--- config.mk ---
export PLATFORM = asap7
export DESIGN_NAME = div_share_ctrl
export DESIGN_NICKNAME = d
export VERILOG_FILES = /design/src/rtl/div_pkg.sv /design/src/rtl/div_rr_arbiter.sv /design/src/rtl/divhalfprecision.sv /design/src/rtl/div_share_ctrl.sv
export SDC_FILE = /design/constraint.sdc
export NUM_CORES = 1
export LEC_CHECK = 0
export BUFFER_PORTS_ARGS = -buffer_cell BUFx2_ASAP7_75t_R
export CORE_MARGIN = 3
export CORE_UTILIZATION = 68
export CORNER = WC
export CTS_CLUSTER_DIAMETER = 30
export DETAILED_ROUTE_END_ITERATION = 6
export PLACE_DENSITY_LB_ADDON = 0.1
export SYNTH_ARGS = -nofsm -noshare
export SYNTH_HDL_FRONTEND = slang
export SYNTH_HIERARCHICAL = 1
export SYNTH_MINIMUM_KEEP_SIZE = 0
export SYNTH_SLANG_ARGS = --single-unit
export TNS_END_PERCENT = 30
--- constraint.sdc ---
# times in ps, capacitances in fF
create_clock -name i_Clk -period 11080 [get_ports i_Clk]
set_clock_uncertainty 5 [all_clocks]
set_input_delay 2216 -clock i_Clk [delete_from_list [all_inputs] [get_ports i_Clk]]
set_output_delay 2216 -clock i_Clk [all_outputs]
set_load 1 [all_outputs]
--- src/rtl/div_pkg.sv ---
// Shared constants and FSM encoding for the shared half-precision divider controller.
package div_pkg;

    localparam int unsigned FP16_W = 16;

    typedef enum logic [1:0] {
        IDLE = 2'd0,
        WAIT = 2'd1,
        RESP = 2'd2
    } div_state_e;

    localparam logic [FP16_W-1:0] FP16_ONE  = 16'h3C00;
    localparam logic [FP16_W-1:0] FP16_ZERO = 16'h0000;
    localparam logic [FP16_W-1:0] FP16_QNAN = 16'h7E00;
    localparam logic [4:0]        FP16_EMAX = 5'h1F;

endpackage

--- src/rtl/div_rr_arbiter.sv ---
// Combinational round-robin arbiter: first asserted request at or above the pointer, with wrap.
module div_rr_arbiter
    import div_pkg::*;
#(
    parameter int unsigned NUM_REQ = 4,
    parameter int unsigned ID_W    = $clog2(NUM_REQ)
) (
    input  logic [NUM_REQ-1:0] i_req,
    input  logic [ID_W-1:0]    i_ptr,
    output logic [NUM_REQ-1:0] o_grant,
    output logic [ID_W-1:0]    o_idx
);

    logic            found;
    logic [ID_W-1:0] cand;

    always_comb begin
        o_grant = '0;
        o_idx   = '0;
        found   = 1'b0;
        cand    = '0;
        for (int unsigned off = 0; off < NUM_REQ; off++) begin
            cand = ID_W'((32'(i_ptr) + off) % NUM_REQ);
            if (!found && i_req[cand]) begin
                found         = 1'b1;
                o_grant[cand] = 1'b1;
                o_idx         = cand;
            end
        end
    end

endmodule

--- src/rtl/divhalfprecision.sv ---
// Combinational FP16 divider: round-to-nearest-even, subnormals flushed to zero.
// o_Exception flags NaN results, divide-by-zero and overflow.
module divhalfprecision
    import div_pkg::*;
(
    input  logic [FP16_W-1:0] i_Dividend,
    input  logic [FP16_W-1:0] i_Divisor,
    output logic [FP16_W-1:0] o_Quotient,
    output logic              o_Exception
);

    logic              sgn;
    logic [4:0]        exp_a, exp_b;
    logic [9:0]        frac_a, frac_b;
    logic              a_nan, b_nan, a_inf, b_inf, a_zero, b_zero;
    logic [10:0]       man_a, man_b;
    logic [13:0]       quo;
    logic [11:0]       rem;
    logic [10:0]       mant;
    logic              guard, sticky, round_up;
    logic [11:0]       mant_r;
    logic signed [7:0] exp_q;

    always_comb begin
        sgn      = i_Dividend[15] ^ i_Divisor[15];
        exp_a    = i_Dividend[14:10];
        exp_b    = i_Divisor[14:10];
        frac_a   = i_Dividend[9:0];
        frac_b   = i_Divisor[9:0];
        a_nan    = (exp_a == FP16_EMAX) && (frac_a != '0);
        b_nan    = (exp_b == FP16_EMAX) && (frac_b != '0);
        a_inf    = (exp_a == FP16_EMAX) && (frac_a == '0);
        b_inf    = (exp_b == FP16_EMAX) && (frac_b == '0);
        a_zero   = (exp_a == '0);
        b_zero   = (exp_b == '0);
        man_a    = {1'b1, frac_a};
        man_b    = {1'b1, frac_b};

        // Restoring division of man_a*2^13 by man_b; man_a < 2*man_b so 14 bits suffice.
        rem = {1'b0, man_a};
        quo = '0;
        for (int unsigned i = 0; i < 14; i++) begin
            if (i != 0) begin
                rem = {rem[10:0], 1'b0};
            end
            if (rem >= {1'b0, man_b}) begin
                rem = rem - {1'b0, man_b};
                quo = {quo[12:0], 1'b1};
            end else begin
                quo = {quo[12:0], 1'b0};
            end
        end

        exp_q = $signed({3'b000, exp_a}) - $signed({3'b000, exp_b}) + 8'sd15;
        if (quo[13]) begin
            mant   = quo[13:3];
            guard  = quo[2];
            sticky = (|quo[1:0]) | (|rem);
        end else begin
            mant   = quo[12:2];
            guard  = quo[1];
            sticky = quo[0] | (|rem);
            exp_q  = exp_q - 8'sd1;
        end
        round_up = guard & (sticky | mant[0]);
        mant_r   = {1'b0, mant} + {11'b0, round_up};
        if (mant_r[11]) begin
            exp_q = exp_q + 8'sd1;
        end

        o_Quotient  = FP16_ZERO;
        o_Exception = 1'b0;
        if (a_nan || b_nan || (a_inf && b_inf) || (a_zero && b_zero)) begin
            o_Quotient  = FP16_QNAN;
            o_Exception = 1'b1;
        end else if (a_inf) begin
            o_Quotient  = {sgn, FP16_EMAX, 10'b0};
        end else if (b_zero) begin
            o_Quotient  = {sgn, FP16_EMAX, 10'b0};
            o_Exception = 1'b1;
        end else if (b_inf || a_zero) begin
            o_Quotient  = {sgn, 15'b0};
        end else if (exp_q >= 8'sd31) begin
            o_Quotient  = {sgn, FP16_EMAX, 10'b0};
            o_Exception = 1'b1;
        end else if (exp_q <= 8'sd0) begin
            o_Quotient  = {sgn, 15'b0};
        end else begin
            o_Quotient  = {sgn, exp_q[4:0], (mant_r[11] ? 10'b0 : mant_r[9:0])};
        end
    end

endmodule

--- src/rtl/div_share_ctrl.sv ---
// Round-robin scheduler sharing one combinational FP16 divider among NUM_REQ requesters.
module div_share_ctrl
    import div_pkg::*;
#(
    parameter int unsigned NUM_REQ     = 4,
    parameter int unsigned DIV_LATENCY = 1,
    parameter int unsigned ID_W        = $clog2(NUM_REQ)
) (
    input  logic                      i_Clk,
    input  logic                      i_Rst_n,
    input  logic [NUM_REQ-1:0]        i_Req_Valid,
    input  logic [FP16_W*NUM_REQ-1:0] i_Req_Dividend,
    input  logic [FP16_W*NUM_REQ-1:0] i_Req_Divisor,
    output logic [NUM_REQ-1:0]        o_Req_Ready,
    output logic                      o_Resp_Valid,
    output logic [FP16_W-1:0]         o_Resp_Quotient,
    output logic                      o_Resp_Exception,
    output logic [ID_W-1:0]           o_Resp_Id,
    input  logic                      i_Resp_Ready
);

    localparam int unsigned CNT_W = (DIV_LATENCY > 1) ? $clog2(DIV_LATENCY) : 1;

    div_state_e         state_q, state_d;
    logic [ID_W-1:0]    ptr_q, ptr_d;
    logic [ID_W-1:0]    id_q, id_d;
    logic [FP16_W-1:0]  dvd_q, dvd_d;
    logic [FP16_W-1:0]  dvs_q, dvs_d;
    logic [CNT_W-1:0]   cnt_q, cnt_d;
    logic               resp_valid_q, resp_valid_d;
    logic [FP16_W-1:0]  resp_quot_q, resp_quot_d;
    logic               resp_exc_q, resp_exc_d;
    logic [ID_W-1:0]    resp_id_q, resp_id_d;

    logic [NUM_REQ-1:0] grant;
    logic [ID_W-1:0]    grant_idx;
    logic [NUM_REQ-1:0] req_ready;
    logic [FP16_W-1:0]  div_quot;
    logic               div_exc;

    div_rr_arbiter #(
        .NUM_REQ (NUM_REQ),
        .ID_W    (ID_W)
    ) u_arb (
        .i_req   (i_Req_Valid),
        .i_ptr   (ptr_q),
        .o_grant (grant),
        .o_idx   (grant_idx)
    );

    // Only the registered operands reach the divider.
    divhalfprecision u_div (
        .i_Dividend  (dvd_q),
        .i_Divisor   (dvs_q),
        .o_Quotient  (div_quot),
        .o_Exception (div_exc)
    );

    always_comb begin
        state_d      = state_q;
        ptr_d        = ptr_q;
        id_d         = id_q;
        dvd_d        = dvd_q;
        dvs_d        = dvs_q;
        cnt_d        = cnt_q;
        resp_valid_d = resp_valid_q;
        resp_quot_d  = resp_quot_q;
        resp_exc_d   = resp_exc_q;
        resp_id_d    = resp_id_q;
        req_ready    = '0;
        unique case (state_q)
            IDLE: begin
                // Ready is masked while reset is held so no grant is advertised then.
                req_ready = i_Rst_n ? grant : '0;
                if (|grant) begin
                    dvd_d   = i_Req_Dividend[FP16_W*32'(grant_idx) +: FP16_W];
                    dvs_d   = i_Req_Divisor[FP16_W*32'(grant_idx) +: FP16_W];
                    id_d    = grant_idx;
                    cnt_d   = CNT_W'(DIV_LATENCY - 1);
                    ptr_d   = (grant_idx == ID_W'(NUM_REQ - 1)) ? '0 : grant_idx + ID_W'(1);
                    state_d = WAIT;
                end
            end
            WAIT: begin
                if (cnt_q == '0) begin
                    resp_quot_d  = div_quot;
                    resp_exc_d   = div_exc;
                    resp_id_d    = id_q;
                    resp_valid_d = 1'b1;
                    state_d      = RESP;
                end else begin
                    cnt_d = cnt_q - CNT_W'(1);
                end
            end
            RESP: begin
                if (i_Resp_Ready && resp_valid_q) begin
                    resp_valid_d = 1'b0;
                    state_d      = IDLE;
                end
            end
            default: state_d = IDLE;
        endcase
    end

    always_ff @(posedge i_Clk or negedge i_Rst_n) begin
        if (!i_Rst_n) begin
            state_q      <= IDLE;
            ptr_q        <= '0;
            id_q         <= '0;
            dvd_q        <= FP16_ZERO;
            dvs_q        <= FP16_ZERO;
            cnt_q        <= '0;
            resp_valid_q <= 1'b0;
            resp_quot_q  <= FP16_ZERO;
            resp_exc_q   <= 1'b0;
            resp_id_q    <= '0;
        end else begin
            state_q      <= state_d;
            ptr_q        <= ptr_d;
            id_q         <= id_d;
            dvd_q        <= dvd_d;
            dvs_q        <= dvs_d;
            cnt_q        <= cnt_d;
            resp_valid_q <= resp_valid_d;
            resp_quot_q  <= resp_quot_d;
            resp_exc_q   <= resp_exc_d;
            resp_id_q    <= resp_id_d;
        end
    end

    assign o_Req_Ready      = req_ready;
    assign o_Resp_Valid     = resp_valid_q;
    assign o_Resp_Quotient  = resp_quot_q;
    assign o_Resp_Exception = resp_exc_q;
    assign o_Resp_Id        = resp_id_q;

endmodule

--- asap7_excerpts/config.mk ---
# Excerpt of asap7/config.mk
# The design's config.mk overrides what is set with ?=.
export DONT_USE_CELLS          = *x1p*_ASAP7* *xp*_ASAP7*
export DONT_USE_CELLS          += SDF* ICG*
export IO_PLACER_H             ?= M4
export IO_PLACER_V             ?= M5
export PLACE_DENSITY ?= 0.60
export MIN_ROUTING_LAYER       ?= M2
export MIN_CLK_ROUTING_LAYER   ?= M4
export MAX_ROUTING_LAYER       ?= M7
--- asap7_excerpts/tech.lef ---
# Excerpt of asap7/lef/asap7_tech_1x_201209.lef
LAYER M2
  TYPE ROUTING ;
  DIRECTION HORIZONTAL ;
  WIDTH 0.018 ;
  PITCH 0.045 0.036 ;
END M2
LAYER M3
  TYPE ROUTING ;
  DIRECTION VERTICAL ;
  PITCH 0.036 ;
  WIDTH 0.018 ;
END M3
LAYER M4
  TYPE ROUTING ;
  DIRECTION HORIZONTAL ;
  PITCH 0.048 ;
  WIDTH 0.024 ;
END M4
LAYER M5
  TYPE ROUTING ;
  DIRECTION VERTICAL ;
  PITCH 0.048 ;
  WIDTH 0.024 ;
END M5
LAYER M6
  TYPE ROUTING ;
  DIRECTION HORIZONTAL ;
  PITCH 0.064 ;
  WIDTH 0.032 ;
END M6
LAYER M7
  TYPE ROUTING ;
  DIRECTION VERTICAL ;
  PITCH 0.064 ;
  WIDTH 0.032 ;
  TYPE ROUTING ;
  DIRECTION VERTICAL ;
END M7
# Excerpt of asap7/lef/asap7sc7p5t_28_R_1x_220121a.lef
SITE asap7sc7p5t
  CLASS CORE ;
  SIZE 0.054 BY 0.270 ;
END asap7sc7p5t
--- asap7_excerpts/setRC.tcl ---
# Excerpt of asap7/setRC.tcl
# kohm/um and fF/um, for estimates until the routed wires are extracted.
set_layer_rc -layer M2 -resistance 4.62311E-02 -capacitance 1.84542E-01
set_layer_rc -layer M3 -resistance 3.63251E-02 -capacitance 1.53955E-01
set_layer_rc -layer M4 -resistance 2.03083E-02 -capacitance 1.89434E-01
set_layer_rc -layer M5 -resistance 1.93005E-02 -capacitance 1.71593E-01
set_layer_rc -layer M6 -resistance 1.18619E-02 -capacitance 1.76146E-01
set_layer_rc -layer M7 -resistance 1.25311E-02 -capacitance 1.47030E-01
set_wire_rc -signal -resistance 3.23151E-02 -capacitance 1.73323E-01
set_wire_rc -clock -resistance 5.13971E-02 -capacitance 1.44549E-01
--- asap7_excerpts/cells.lib ---
/* Parts of the Liberty data used for synthesis and timing (excerpt, values as in the source).
   Cells: for some kinds of gate, the type with the most instances after synthesis. It also covers
   part of the worst setup path after synthesis. Some of that path's arcs have their delay table,
   with only the index points near the path's slews and loads. Of an arc's conditions, only those
   that set its delay on the path are kept. The other tables are samples, cut to their first index
   points. Units and nominal conditions, the same in each file, are given once. Other cells,
   attributes and tables are omitted. */
/* asap7/lib/NLDM/asap7sc7p5t_AO_RVT_SS_nldm_211120.lib.gz */
library (asap7sc7p5t_AO_RVT_SS_nldm_211120) {
  delay_model : table_lookup;
  capacitive_load_unit (1,ff);
  leakage_power_unit : "1pW";
  time_unit : "1ps";
  voltage_unit : "1V";
  nom_temperature : 100;
  nom_voltage : 0.63;
  operating_conditions (PVT_0P63V_100C) {
    process : 1;
    temperature : 100;
    voltage : 0.63;
  }
  lu_table_template (delay_template_7x7_x1) {
    variable_1 : input_net_transition;
    variable_2 : total_output_net_capacitance;
  }
  cell (AO21x1_ASAP7_75t_R) {
    area : 0.08748;
    leakage_power () {
      value : 1595.57;
    }
    pin (Y) {
      direction : output;
      function : "(A1 * A2) + (B)";
    }
    pin (A1) {
      direction : input;
      capacitance : 0.514506;
    }
    pin (A2) {
      direction : input;
      capacitance : 0.528252;
    }
    pin (B) {
      direction : input;
      capacitance : 0.529141;
    }
  }
  cell (AO22x1_ASAP7_75t_R) {
    area : 0.13122;
    pin (Y) {
      direction : output;
      function : "(A1 * A2) + (B1 * B2)";
      timing () {
        related_pin : "A2";
        timing_sense : positive_unate;
        timing_type : combinational;
        when : "(A1 * !B1 * B2)";
        cell_fall (delay_template_7x7_x1) {
          index_1 ("5, 10, 20, 40");
          index_2 ("0.72, 1.44, 2.88");
          values ( \
            "37.2054, 42.2355, 50.6317", \
            "38.5281, 43.5684, 51.9828", \
            "40.9343, 45.9847, 54.4012", \
            "45.7261, 50.7434, 59.1676" \
          );
        }
      }
    }
    pin (A1) {
      direction : input;
      capacitance : 0.347415;
    }
    pin (A2) {
      direction : input;
      capacitance : 0.380679;
    }
    pin (B1) {
      direction : input;
      capacitance : 0.36981;
    }
    pin (B2) {
      direction : input;
      capacitance : 0.395381;
    }
  }
}
/* asap7/lib/NLDM/asap7sc7p5t_INVBUF_RVT_SS_nldm_220122.lib.gz */
library (asap7sc7p5t_INVBUF_RVT_SS_nldm_211120) {
  lu_table_template (delay_template_7x7_x1) {
    variable_1 : input_net_transition;
    variable_2 : total_output_net_capacitance;
  }
  cell (BUFx3_ASAP7_75t_R) {
    area : 0.08748;
    pin (Y) {
      direction : output;
      function : "A";
      timing () {
        related_pin : "A";
        timing_sense : positive_unate;
        timing_type : combinational;
        cell_rise (delay_template_7x7_x1) {
          index_1 ("80, 160, 320");
          index_2 ("2.88, 5.76");
          values ( \
            "47.4832, 54.324", \
            "61.3566, 68.4197", \
            "80.082, 87.7301" \
          );
        }
      }
    }
    pin (A) {
      direction : input;
      capacitance : 0.587707;
    }
  }
  cell (INVx1_ASAP7_75t_R) {
    area : 0.04374;
    leakage_power () {
      value : 707.158;
    }
    pin (Y) {
      direction : output;
      function : "!A";
    }
    pin (A) {
      direction : input;
      capacitance : 0.578766;
    }
  }
}
/* asap7/lib/NLDM/asap7sc7p5t_OA_RVT_SS_nldm_211120.lib.gz */
library (asap7sc7p5t_OA_RVT_SS_nldm_211120) {
  lu_table_template (delay_template_7x7_x1) {
    variable_1 : input_net_transition;
    variable_2 : total_output_net_capacitance;
  }
  cell (OA21x2_ASAP7_75t_R) {
    area : 0.10206;
    pin (Y) {
      direction : output;
      function : "(A1 * B) + (A2 * B)";
      timing () {
        related_pin : "B";
        timing_sense : positive_unate;
        timing_type : combinational;
        when : "(A1 * !A2)";
        cell_fall (delay_template_7x7_x1) {
          index_1 ("10, 20");
          index_2 ("1.44, 2.88");
          values ( \
            "26.643, 31.1295", \
            "30.3804, 34.8714" \
          );
        }
      }
    }
    pin (A1) {
      direction : input;
      capacitance : 0.513005;
    }
    pin (A2) {
      direction : input;
      capacitance : 0.542924;
    }
    pin (B) {
      direction : input;
      capacitance : 0.531608;
    }
  }
}
/* asap7/lib/NLDM/asap7sc7p5t_SEQ_RVT_SS_nldm_220123.lib */
library (asap7sc7p5t_SEQ_RVT_SS_nldm_220123) {
  lu_table_template (delay_template_7x7) {
    variable_1 : input_net_transition;
    variable_2 : total_output_net_capacitance;
  }
  cell (DFFASRHQNx1_ASAP7_75t_R) {
    area : 0.37908;
    pin (QN) {
      direction : output;
      function : "IQN";
      timing () {
        related_pin : "CLK";
        timing_sense : non_unate;
        timing_type : rising_edge;
        cell_fall (delay_template_7x7) {
          index_1 ("5, 10");
          index_2 ("1.44, 2.88");
          values ( \
            "89.6984, 103.894", \
            "91.5516, 105.75" \
          );
        }
      }
    }
    pin (CLK) {
      direction : input;
      capacitance : 0.433982;
    }
    pin (D) {
      direction : input;
      capacitance : 0.527811;
    }
    pin (RESETN) {
      direction : input;
      capacitance : 0.704025;
    }
    pin (SETN) {
      direction : input;
      capacitance : 1.02641;
    }
    ff (IQN,IQNN) {
      clear : "!SETN";
      clocked_on : "CLK";
      next_state : "!D";
      preset : "!RESETN";
    }
  }
}
/* asap7/lib/NLDM/asap7sc7p5t_SIMPLE_RVT_SS_nldm_211120.lib.gz */
library (asap7sc7p5t_SIMPLE_RVT_SS_nldm_211120) {
  lu_table_template (delay_template_7x7_x1) {
    variable_1 : input_net_transition;
    variable_2 : total_output_net_capacitance;
  }
  power_lut_template (power_template_7x7_x1) {
    variable_1 : input_transition_time;
    variable_2 : total_output_net_capacitance;
  }
  cell (AND2x2_ASAP7_75t_R) {
    area : 0.08748;
    leakage_power () {
      value : 2258.46;
    }
    pin (Y) {
      direction : output;
      function : "(A * B)";
    }
    pin (A) {
      direction : input;
      capacitance : 0.447496;
    }
    pin (B) {
      direction : input;
      capacitance : 0.490388;
    }
  }
  cell (AND4x1_ASAP7_75t_R) {
    area : 0.10206;
    pin (Y) {
      direction : output;
      function : "(A * B * C * D)";
      timing () {
        related_pin : "A";
        timing_sense : positive_unate;
        timing_type : combinational;
        cell_rise (delay_template_7x7_x1) {
          index_1 ("80, 160");
          index_2 ("0.72, 1.44");
          values ( \
            "58.105, 64.7437", \
            "72.2912, 79.0489" \
          );
        }
      }
    }
    pin (A) {
      direction : input;
      capacitance : 0.553061;
    }
    pin (B) {
      direction : input;
      capacitance : 0.510941;
    }
    pin (C) {
      direction : input;
      capacitance : 0.507309;
    }
    pin (D) {
      direction : input;
      capacitance : 0.526481;
    }
  }
  cell (FAx1_ASAP7_75t_R) {
    area : 0.20412;
    pin (CON) {
      direction : output;
      function : "(!A * !B) + (!A * !CI) + (!B * !CI)";
      timing () {
        related_pin : "CI";
        timing_sense : negative_unate;
        timing_type : combinational;
        when : "(A * !B)";
        cell_fall (delay_template_7x7_x1) {
          index_1 ("20, 40");
          index_2 ("2.88, 5.76");
          values ( \
            "44.2687, 69.6948", \
            "50.8605, 76.6521" \
          );
        }
      }
    }
    pin (SN) {
      direction : output;
      function : "(A * B * !CI) + (A * !B * CI) + (!A * B * CI) + (!A * !B * !CI)";
    }
    pin (A) {
      direction : input;
      capacitance : 1.68142;
    }
    pin (B) {
      direction : input;
      capacitance : 1.83977;
    }
    pin (CI) {
      direction : input;
      capacitance : 1.3961;
    }
  }
  cell (XNOR2x2_ASAP7_75t_R) {
    area : 0.16038;
    leakage_power () {
      value : 3279.96;
    }
    pin (Y) {
      direction : output;
      function : "(A * B) + (!A * !B)";
      timing () {
        related_pin : "B";
        timing_sense : negative_unate;
        timing_type : combinational;
        when : "!A";
        cell_rise (delay_template_7x7_x1) {
          index_1 ("5, 10, 20, 40");
          index_2 ("1.44, 2.88, 5.76");
          values ( \
            "42.586, 47.8199, 57.4526", \
            "43.8185, 49.056, 58.6787", \
            "46.7809, 52.0103, 61.6559", \
            "52.4053, 57.6436, 67.4198" \
          );
        }
      }
      internal_power () {
        related_pin : "B";
        when : "!A";
        rise_power (power_template_7x7_x1) {
          index_1 ("5, 10, 20");
          index_2 ("1.44, 2.88");
          values ( \
            "0.379542, 0.384957", \
            "0.376069, 0.38137", \
            "0.372643, 0.377975" \
          );
        }
      }
    }
    pin (A) {
      direction : input;
      capacitance : 0.902191;
    }
    pin (B) {
      direction : input;
      capacitance : 0.858791;
    }
  }
}
Yosys cells after proc, flatten, opt, wreduce, memory -nomap -nowiden
Index checks and enable logic that the tools add are counted.
Operators by class
  shift-type cells: 2
  multiplexer cells: 85
  equality and inequality tests: 8
  bitwise gates (word level): 9
  magnitude comparators: 24
  reduce and logical (&&, ||, !) cells: 38
  $add $sub $neg: 24
Operator list (number)
  $ge 12x11->1: 13
  $mux 11: 14
  $sub 11x11->11: 13
  $shiftx 64x7->16: 2
  $mux 15: 5
  $mux 1: 36
  $mux 4: 6
  $logic_not 10->1: 2
  $reduce_bool 10->1: 2
  $mux 16: 1
  $mux 2: 8
  $mux 8: 2
  $logic_and 1x1->1: 14
  $add 11x1->12: 1
  $lt 2x3->1 const B: 4
  $mux 12: 1
  $or 4x4->4: 3
  $reduce_or 12->1: 1
  $sub 12x11->12: 1
  $ge 11x11->1: 1
  $eq 5x5->1 const B: 2
  $logic_not 5->1: 2
  $mux 10: 1
  $add 8x2->8 const B: 1
  other kinds (28): 54
Storage, ports and cells
  word-level logic and storage cells: 200
  output and inout port bits: 24
  register bits after elaboration: 59
  input bits: 135

Depth between registers and ports, before layout
  depth after elaboration: 42
  gate-level depth with buffers: 138
  depth with buffers taken out: 118

Hierarchy
The synthesis kept the hierarchy.
By module, submodules not included
  divhalfprecision: times used 1, sequential area each 0.000 µm², cells each 1702, area each 196.407 µm²
  div_share_ctrl: times used 1, sequential area each 21.987 µm², cells each 406, area each 65.275 µm²
  div_rr_arbiter: times used 1, sequential area each 0.000 µm², cells each 34, area each 3.762 µm²

Least setup slack after synthesis
OpenSTA, ideal clock, no wires.
  path kind: register to register
  from: reg dvs_q[2]
  to: reg resp_quot_q[8], in the netlist o_Resp_Quotient[8]
  stages on the path, launching flop included: 138
  data required time: 11039.8 ps
  library setup time: 35.2 ps
  path buffers: 22
  data arrival time: 5953.1 ps
  clock period less this slack: 5993.3 ps
  path slack: 5086.7 ps
  path through: DFFASRHQNx1 INVx1 BUFx3 INVx2 NAND2x1 AO211x2 OA21x2 OAI21x1 BUFx2 AND2x2 XNOR2x2 FAx1 OA21x2 OA211x2 AO221x1 MAJx2 OR5x1 BUFx3 (+102 left out) FAx1 AND4x1 OR4x1 MAJx2 AOI221x1 OR4x1 BUFx6f AO22x1 OA211x2 OA21x2 OR5x1 AO211x2 AOI21x1 AND4x1 OA211x2 BUFx6f AND3x1 AO21x1
Between the ends
  longest elaborated chain between the ends: 42
  elaborated cells between the ends (all ways): 87
  classes of those cells: add/sub: 16; order compare: 16; mux: 40; bitwise: 4; reduce/logical: 11
RTL lines
  from (decl): RTL line div_share_ctrl.sv:28  | logic [FP16_W-1:0] dvs_q, dvs_d;
  from (signal assigned): RTL line div_share_ctrl.sv:122  | dvs_q <= dvs_d;
  $sub 11x11->11 / $ge 11x11->1 (equally long branches): RTL line divhalfprecision.sv:47, divhalfprecision.sv:46
  $mux 11: RTL line divhalfprecision.sv:46  | if (rem >= {1'b0, man_b}) begin
  $sub 11x11->11 / $ge 12x11->1 (equally long branches): RTL line divhalfprecision.sv:47, divhalfprecision.sv:46
  $mux 11: RTL line divhalfprecision.sv:46
  $sub 11x11->11 / $ge 12x11->1 (equally long branches): RTL line divhalfprecision.sv:47, divhalfprecision.sv:46
  $mux 11: RTL line divhalfprecision.sv:46
  $sub 11x11->11 / $ge 12x11->1 (equally long branches): RTL line divhalfprecision.sv:47, divhalfprecision.sv:46
  $mux 11: RTL line divhalfprecision.sv:46
  (+27 left out)
  $le 8x1->1: RTL line divhalfprecision.sv:86  | end else if (exp_q <= 8'sd0) begin
  $mux 15: RTL line divhalfprecision.sv:86
  $mux 15: RTL line divhalfprecision.sv:83  | end else if (exp_q >= 8'sd31) begin
  $mux 15: RTL line divhalfprecision.sv:81  | end else if (b_inf || a_zero) begin
  $mux 15: RTL line divhalfprecision.sv:78  | end else if (b_zero) begin
  $mux 15: RTL line divhalfprecision.sv:76  | end else if (a_inf) begin
  $mux 16 *: RTL line divhalfprecision.sv:73  | if (a_nan || b_nan || (a_inf && b_inf) || (a_zero && b_zero)) begin
  net div_quot[8]: RTL line div_share_ctrl.sv:38  | logic [FP16_W-1:0] div_quot;
  to (signal assigned): RTL line div_share_ctrl.sv:125  | resp_quot_q <= resp_quot_d;
  to (decl): RTL line div_share_ctrl.sv:31  | logic [FP16_W-1:0] resp_quot_q, resp_quot_d;
The timed path passes the listed nets; every way through them passes the cells marked *.
A chain may end at the register's enable or synchronous reset.

Worst setup path in the final report
Same ends and word-level chain as after synthesis.

Use of the excerpt's cells after synthesis
Instances and area
  AND2x2: number 193, area of all instances 16.884 µm²
  AO21x1: number 168, area of all instances 14.697 µm²
  INVx1: number 130, area of all instances 5.686 µm²
  XNOR2x2: number 124, area of all instances 19.887 µm²
  OA21x2: number 83, area of all instances 8.471 µm²
  DFFASRHQNx1: number 58, area of all instances 21.987 µm²
  BUFx3: number 30, area of all instances 2.624 µm²
  AND4x1: number 25, area of all instances 2.552 µm²
  FAx1: number 24, area of all instances 4.899 µm²
  AO22x1: number 17, area of all instances 2.231 µm²
  other types (49): number 1290, area of all instances 165.527 µm²
  all cells: number 2142, area of all instances 265.443 µm²

Cell delays on the worst setup path before layout
OpenSTA, ideal clock, no wires.
Start of the path
  path kind: register to register
  clock arrival at the launching flip-flop: 0.0 ps
Arc by arc
  DFFASRHQNx1: timing arc CLK -> QN, transitions rise -> fall, slew at the input 0.0 ps, fanout 2, output load 1.64 fF, arc delay 89.8 ps
  INVx1: timing arc A -> Y, transitions fall -> rise, slew at the input 47.0 ps, fanout 10, output load 15.72 fF, arc delay 121.4 ps
  BUFx3: timing arc A -> Y, transitions rise -> rise, slew at the input 226.0 ps, fanout 7, output load 4.42 fF, arc delay 73.0 ps
  INVx2: timing arc A -> Y, transitions rise -> fall, slew at the input 34.1 ps, fanout 4, output load 5.17 fF, arc delay 27.6 ps
  NAND2x1: timing arc B -> Y, transitions fall -> rise, slew at the input 31.8 ps, fanout 1, output load 0.83 fF, arc delay 21.7 ps
  AO211x2: timing arc A1 -> Y, transitions rise -> rise, slew at the input 30.3 ps, fanout 7, output load 5.17 fF, arc delay 61.3 ps
  OA21x2: timing arc A1 -> Y, transitions rise -> rise, slew at the input 46.1 ps, fanout 2, output load 2.15 fF, arc delay 46.1 ps
  OAI21x1: timing arc A1 -> Y, transitions rise -> fall, slew at the input 24.6 ps, fanout 3, output load 1.52 fF, arc delay 19.2 ps
  BUFx2: timing arc A -> Y, transitions fall -> fall, slew at the input 30.3 ps, fanout 10, output load 6.14 fF, arc delay 50.1 ps
  AND2x2: timing arc B -> Y, transitions fall -> fall, slew at the input 37.4 ps, fanout 1, output load 0.77 fF, arc delay 37.8 ps
  XNOR2x2: timing arc B -> Y, transitions fall -> rise, slew at the input 12.7 ps, fanout 2, output load 2.35 fF, arc delay 47.9 ps
  FAx1: timing arc CI -> CON, transitions rise -> fall, slew at the input 26.0 ps, fanout 4, output load 2.89 fF, arc delay 46.3 ps
  (+114 left out)
  BUFx6f: timing arc A -> Y, transitions fall -> fall, slew at the input 26.7 ps, fanout 10, output load 5.43 fF, arc delay 34.1 ps
  AO22x1: timing arc A2 -> Y, transitions fall -> fall, slew at the input 16.7 ps, fanout 1, output load 0.36 fF, arc delay 37.6 ps
  OA211x2: timing arc B -> Y, transitions fall -> fall, slew at the input 14.4 ps, fanout 1, output load 0.53 fF, arc delay 51.8 ps
  OA21x2: timing arc B -> Y, transitions fall -> fall, slew at the input 19.8 ps, fanout 1, output load 0.43 fF, arc delay 27.2 ps
  OR5x1: timing arc D -> Y, transitions fall -> fall, slew at the input 13.1 ps, fanout 2, output load 1.60 fF, arc delay 79.6 ps
  AO211x2: timing arc A1 -> Y, transitions fall -> fall, slew at the input 35.9 ps, fanout 2, output load 1.54 fF, arc delay 42.6 ps
  AOI21x1: timing arc A1 -> Y, transitions fall -> rise, slew at the input 17.5 ps, fanout 10, output load 6.35 fF, arc delay 53.8 ps
  AND4x1: timing arc A -> Y, transitions rise -> rise, slew at the input 99.1 ps, fanout 1, output load 0.48 fF, arc delay 59.3 ps
  OA211x2: timing arc A2 -> Y, transitions rise -> rise, slew at the input 21.8 ps, fanout 1, output load 1.12 fF, arc delay 40.7 ps
  BUFx6f: timing arc A -> Y, transitions rise -> rise, slew at the input 20.5 ps, fanout 1, output load 0.51 fF, arc delay 23.2 ps
  AND3x1: timing arc C -> Y, transitions rise -> rise, slew at the input 8.0 ps, fanout 1, output load 0.53 fF, arc delay 33.3 ps
  AO21x1: timing arc B -> Y, transitions rise -> rise, slew at the input 18.2 ps, fanout 1, output load 0.53 fF, arc delay 23.1 ps
End of the path
  data arrival time: 5953.1 ps
  data required time: 11039.8 ps
  path slack: 5086.7 ps

==> impl_metrics.tcl <==
set metrics [dict create \
    outcome "finished clean" \
    routed_wire_length_per_instance_um 2.736 \
    mapped_area_um2 265.4 \
    whs_path_depth 1 \
    gr-total-overflow 0 \
    row_count 72 \
    final_util_pct 70.91 \
    timing.final.crit_share_pct 59.94 \
    number_of_detailed_routing_iterations_run_before_antenna_repair 4 \
    drt_first_iter_violations 543 \
    path_common_cell "FAx1_ASAP7_75t_R" \
    synth-main-ff-cell "DFFASRHQNx1_ASAP7_75t_R" \
    min_path_type "reg -> reg" \
    floorplan.die.width_um 25.76 \
    route.final.wire_length_um 6489 \
    max_slew.worst_pin.slew_ps 264.9 \
    yosys.area_share.adder_pct 3.773 \
    finalMaxSlewViolations 0 \
    finalCriticalPeriod_ps 6641 \
    full_die_area_um2 663.4 \
    worstHoldStart "o_Resp_Id[1]" \
    path_max_fanout 30 \
    maximum_capacitance_violations 0 \
    timing.critical_path.required_ps 11137 \
    fmaxAchievable_mhz 150.6 \
    timing.hold.ws_ps 81.03 \
    signed_area_change_from_the_synthesized_netlist_to_the_final_layout_pct 2.356 \
    crit_type "reg -> reg" \
    mean_cell_area_of_the_mapped_netlist_um2 0.1239 \
    layout-drive-gt1-share_pct 47.40 \
    ioPinCount 159 \
    yosys.area_share.xor_xnor_pct 9.354 \
    antenna-diode-count 0 \
    netlist_instances 2142 \
    grt_setup_unrepaired "no" \
    cts.sink_count 58 \
    r2r_end "o_Resp_Quotient[8]" \
    m4WireLength_um 970 \
    wl_m2_um 2010 \
    worstSetupStartpointType "register" \
    r2r-start "dvs_q[2]" \
    synth_comb_area_leader "compound AO/OA/AOI/OAI gates" \
    via_per_inst 8.914 \
    yosys_register_bits 58 \
    cts_tree "done" \
    die_h_um 25.76 \
    slowest_cp_cell "AO21x1_ASAP7_75t_R" \
    yosys_warnings 34 \
    first_pass_grt_wire_length_um 9936 \
    setup_total_negative_slack_ps 0 \
    yosysSeqAreaShare_pct 8.283 \
    grt_pass1_vias 19176 \
    drt_drc_violations_left 0 \
    r2r_slack_ps 4439 \
    io_buffer_count 158 \
    endpoint_kind "register" \
    mostFrequentLayoutCell "AND2x2_ASAP7_75t_R" \
    worstHoldEndpoint "o_Resp_Id[1]" \
    synth-simple-area-share_pct 26.01 \
    nNetsFinal 2382 \
    detailedPlacementHpwl_um 5201 \
    async_set_reset_flop_share_out_of_synthesis_pct 100.0 \
    initial_utilization_pct 69.28 \
    timing.critical_path.slowest_cell_delay_ps 149 \
    place.gp.congestion 0.6325 \
    clkTransAtPathRegs_ps 32 \
    grt_max_degree 51 \
    cp_data_arrival_time_ps 6698 \
    setup_violators_final 0 \
    post_cts_resize_count 0 \
    synth_cell_type_count 59 \
    synth_compound_area_share_pct 44.13 \
    finalHoldViolCount 0 \
    num_vias 21143 \
    clkLatencyLatePin_ps 92 \
    h_tree_depth 3 \
    clock_path_buffers 2 \
    m3RoutedLength_um 3297 \
    cts_hold_buf 0 \
    cts-buffers-inserted 9 \
    core_area_um2 383.2 \
    root_buffer "BUFx4_ASAP7_75t_R" \
    max_slew_margin_pct 17.21 \
    postRouteAntennaNets 0 \
    ff2ff_path_depth 118 \
    track_usage_pct 11.16 \
    layout.cells.most_common_list "AND2x2_ASAP7_75t_R, BUFx2_ASAP7_75t_R, AO21x1_ASAP7_75t_R" \
    postCtsSetupRepairBufs 0 \
]
final cells by class:
class                           instances  area [um^2]
Clock inverter                          3       0.2479
Multi-Input combinational cell       1773        221.0
Clock buffer                           13        1.545
Tap cell                              144        4.199
Fill cell                            2046        111.5
Sequential cell                        58        21.99
Timing Repair Buffer                  184        13.57
Tie cell                               58        2.537
Inverter                              139        6.576
sequential cells by signal (all words and copies together) (netlist names):
| register | flops |
|---|---|
| state_q | 2 |
| id_q | 2 |
| o_Resp_Id | 2 |
| dvd_q | 16 |
| o_Resp_Exception | 1 |
| ptr_q | 2 |
| dvs_q | 16 |
| o_Resp_Valid | 1 |
| o_Resp_Quotient | 16 |
critical path: cells and delay by family, from the launching register on:
kind | cells | cell delay (ps)
XOR/XNOR | 3 | 164
AO/OA/AOI/OAI | 54 | 2776
AND/OR/NAND/NOR | 33 | 1790
buffers and inverters | 11 | 670
adder cells (fa/ha/maj) | 17 | 1049
flip-flops | 1 | 107
routing by layer:
metal	vias up	track usage (%)	share of wire (%)
M1	7966	-	-
M2	11548	21.85	31
M3	1476	24.12	51
M4	151	5.442	15
M5	2	2.437	3.2
M6	0	0	0.092
M7	-	0	0
per-stage QoR:
stage | instance area (um^2) | setup WS [ps] | std cells
floorplan | 267.9 | 5087 | 2199
global placement | 269.9 | 4619 | 2356
detailed placement | 269.9 | 4507 | 2356
CTS | 271.7 | 4506 | 2372
global route | 271.7 | 4219 | 2372
finish | 271.7 | 4439 | 2372
cells by family after synthesis:
kind of cell / count (synthesis)
compound gates: 827
xor+xnor: 154
fa+ha+maj: 63
buf+inv: 310
flops: 58
other cells: 1
simple gates: 729
cell usage after synthesis, types with 10 or more instances:
cell type	instances	area [um^2]
AND3x1_ASAP7_75t_R	97	8.486
AO21x1_ASAP7_75t_R	168	14.70
OA211x2_ASAP7_75t_R	91	10.61
BUFx6f_ASAP7_75t_R	22	3.208
XOR2x2_ASAP7_75t_R	21	3.368
AND2x2_ASAP7_75t_R	193	16.88
DFFASRHQNx1_ASAP7_75t_R	58	21.99
BUFx2_ASAP7_75t_R	109	7.946
OR4x1_ASAP7_75t_R	36	3.674
MAJx2_ASAP7_75t_R	39	5.118
NAND2x1_ASAP7_75t_R	118	10.32
AO21x2_ASAP7_75t_R	10	1.021
NOR3x1_ASAP7_75t_R	15	2.406
FAx1_ASAP7_75t_R	24	4.899
NOR2x1_ASAP7_75t_R	59	5.161
XNOR2x2_ASAP7_75t_R	124	19.89
INVx1_ASAP7_75t_R	130	5.686
OR5x1_ASAP7_75t_R	13	1.516
AO221x1_ASAP7_75t_R	41	5.978
AOI221x1_ASAP7_75t_R	12	2.449
AND4x1_ASAP7_75t_R	25	2.552
OAI21x1_ASAP7_75t_R	44	5.132
OR3x1_ASAP7_75t_R	69	6.036
AO31x2_ASAP7_75t_R	49	11.43
AOI22x1_ASAP7_75t_R	18	2.624
AO211x2_ASAP7_75t_R	115	26.83
BUFx3_ASAP7_75t_R	30	2.624
OA31x2_ASAP7_75t_R	24	5.249
AOI21x1_ASAP7_75t_R	92	10.73
AND5x1_ASAP7_75t_R	13	1.516
OR2x2_ASAP7_75t_R	52	4.549
AO32x1_ASAP7_75t_R	15	1.750
OA21x2_ASAP7_75t_R	83	8.471
AO22x1_ASAP7_75t_R	17	2.231
AOI211x1_ASAP7_75t_R	18	3.149
NAND3x1_ASAP7_75t_R	25	4.010
how the worst max path moves through the flow:
stage / cells after the start / slack (ps) / from / endpoint
floorplan: 137 / 5087 / dvs_q[2] / o_Resp_Quotient[8]
global placement: 118 / 4619 / dvs_q[8] / o_Resp_Quotient[7]
detailed placement: 118 / 4507 / dvs_q[8] / o_Resp_Quotient[8]
CTS: 118 / 4506 / dvs_q[8] / o_Resp_Quotient[8]
global route: 119 / 4219 / dvs_q[2] / o_Resp_Quotient[8]
finish: 118 / 4439 / dvs_q[2] / o_Resp_Quotient[8]
Power is left out: the tool's default activity adds up to more than one toggle a clock period on the data nets, which glitch-free logic cannot reach.
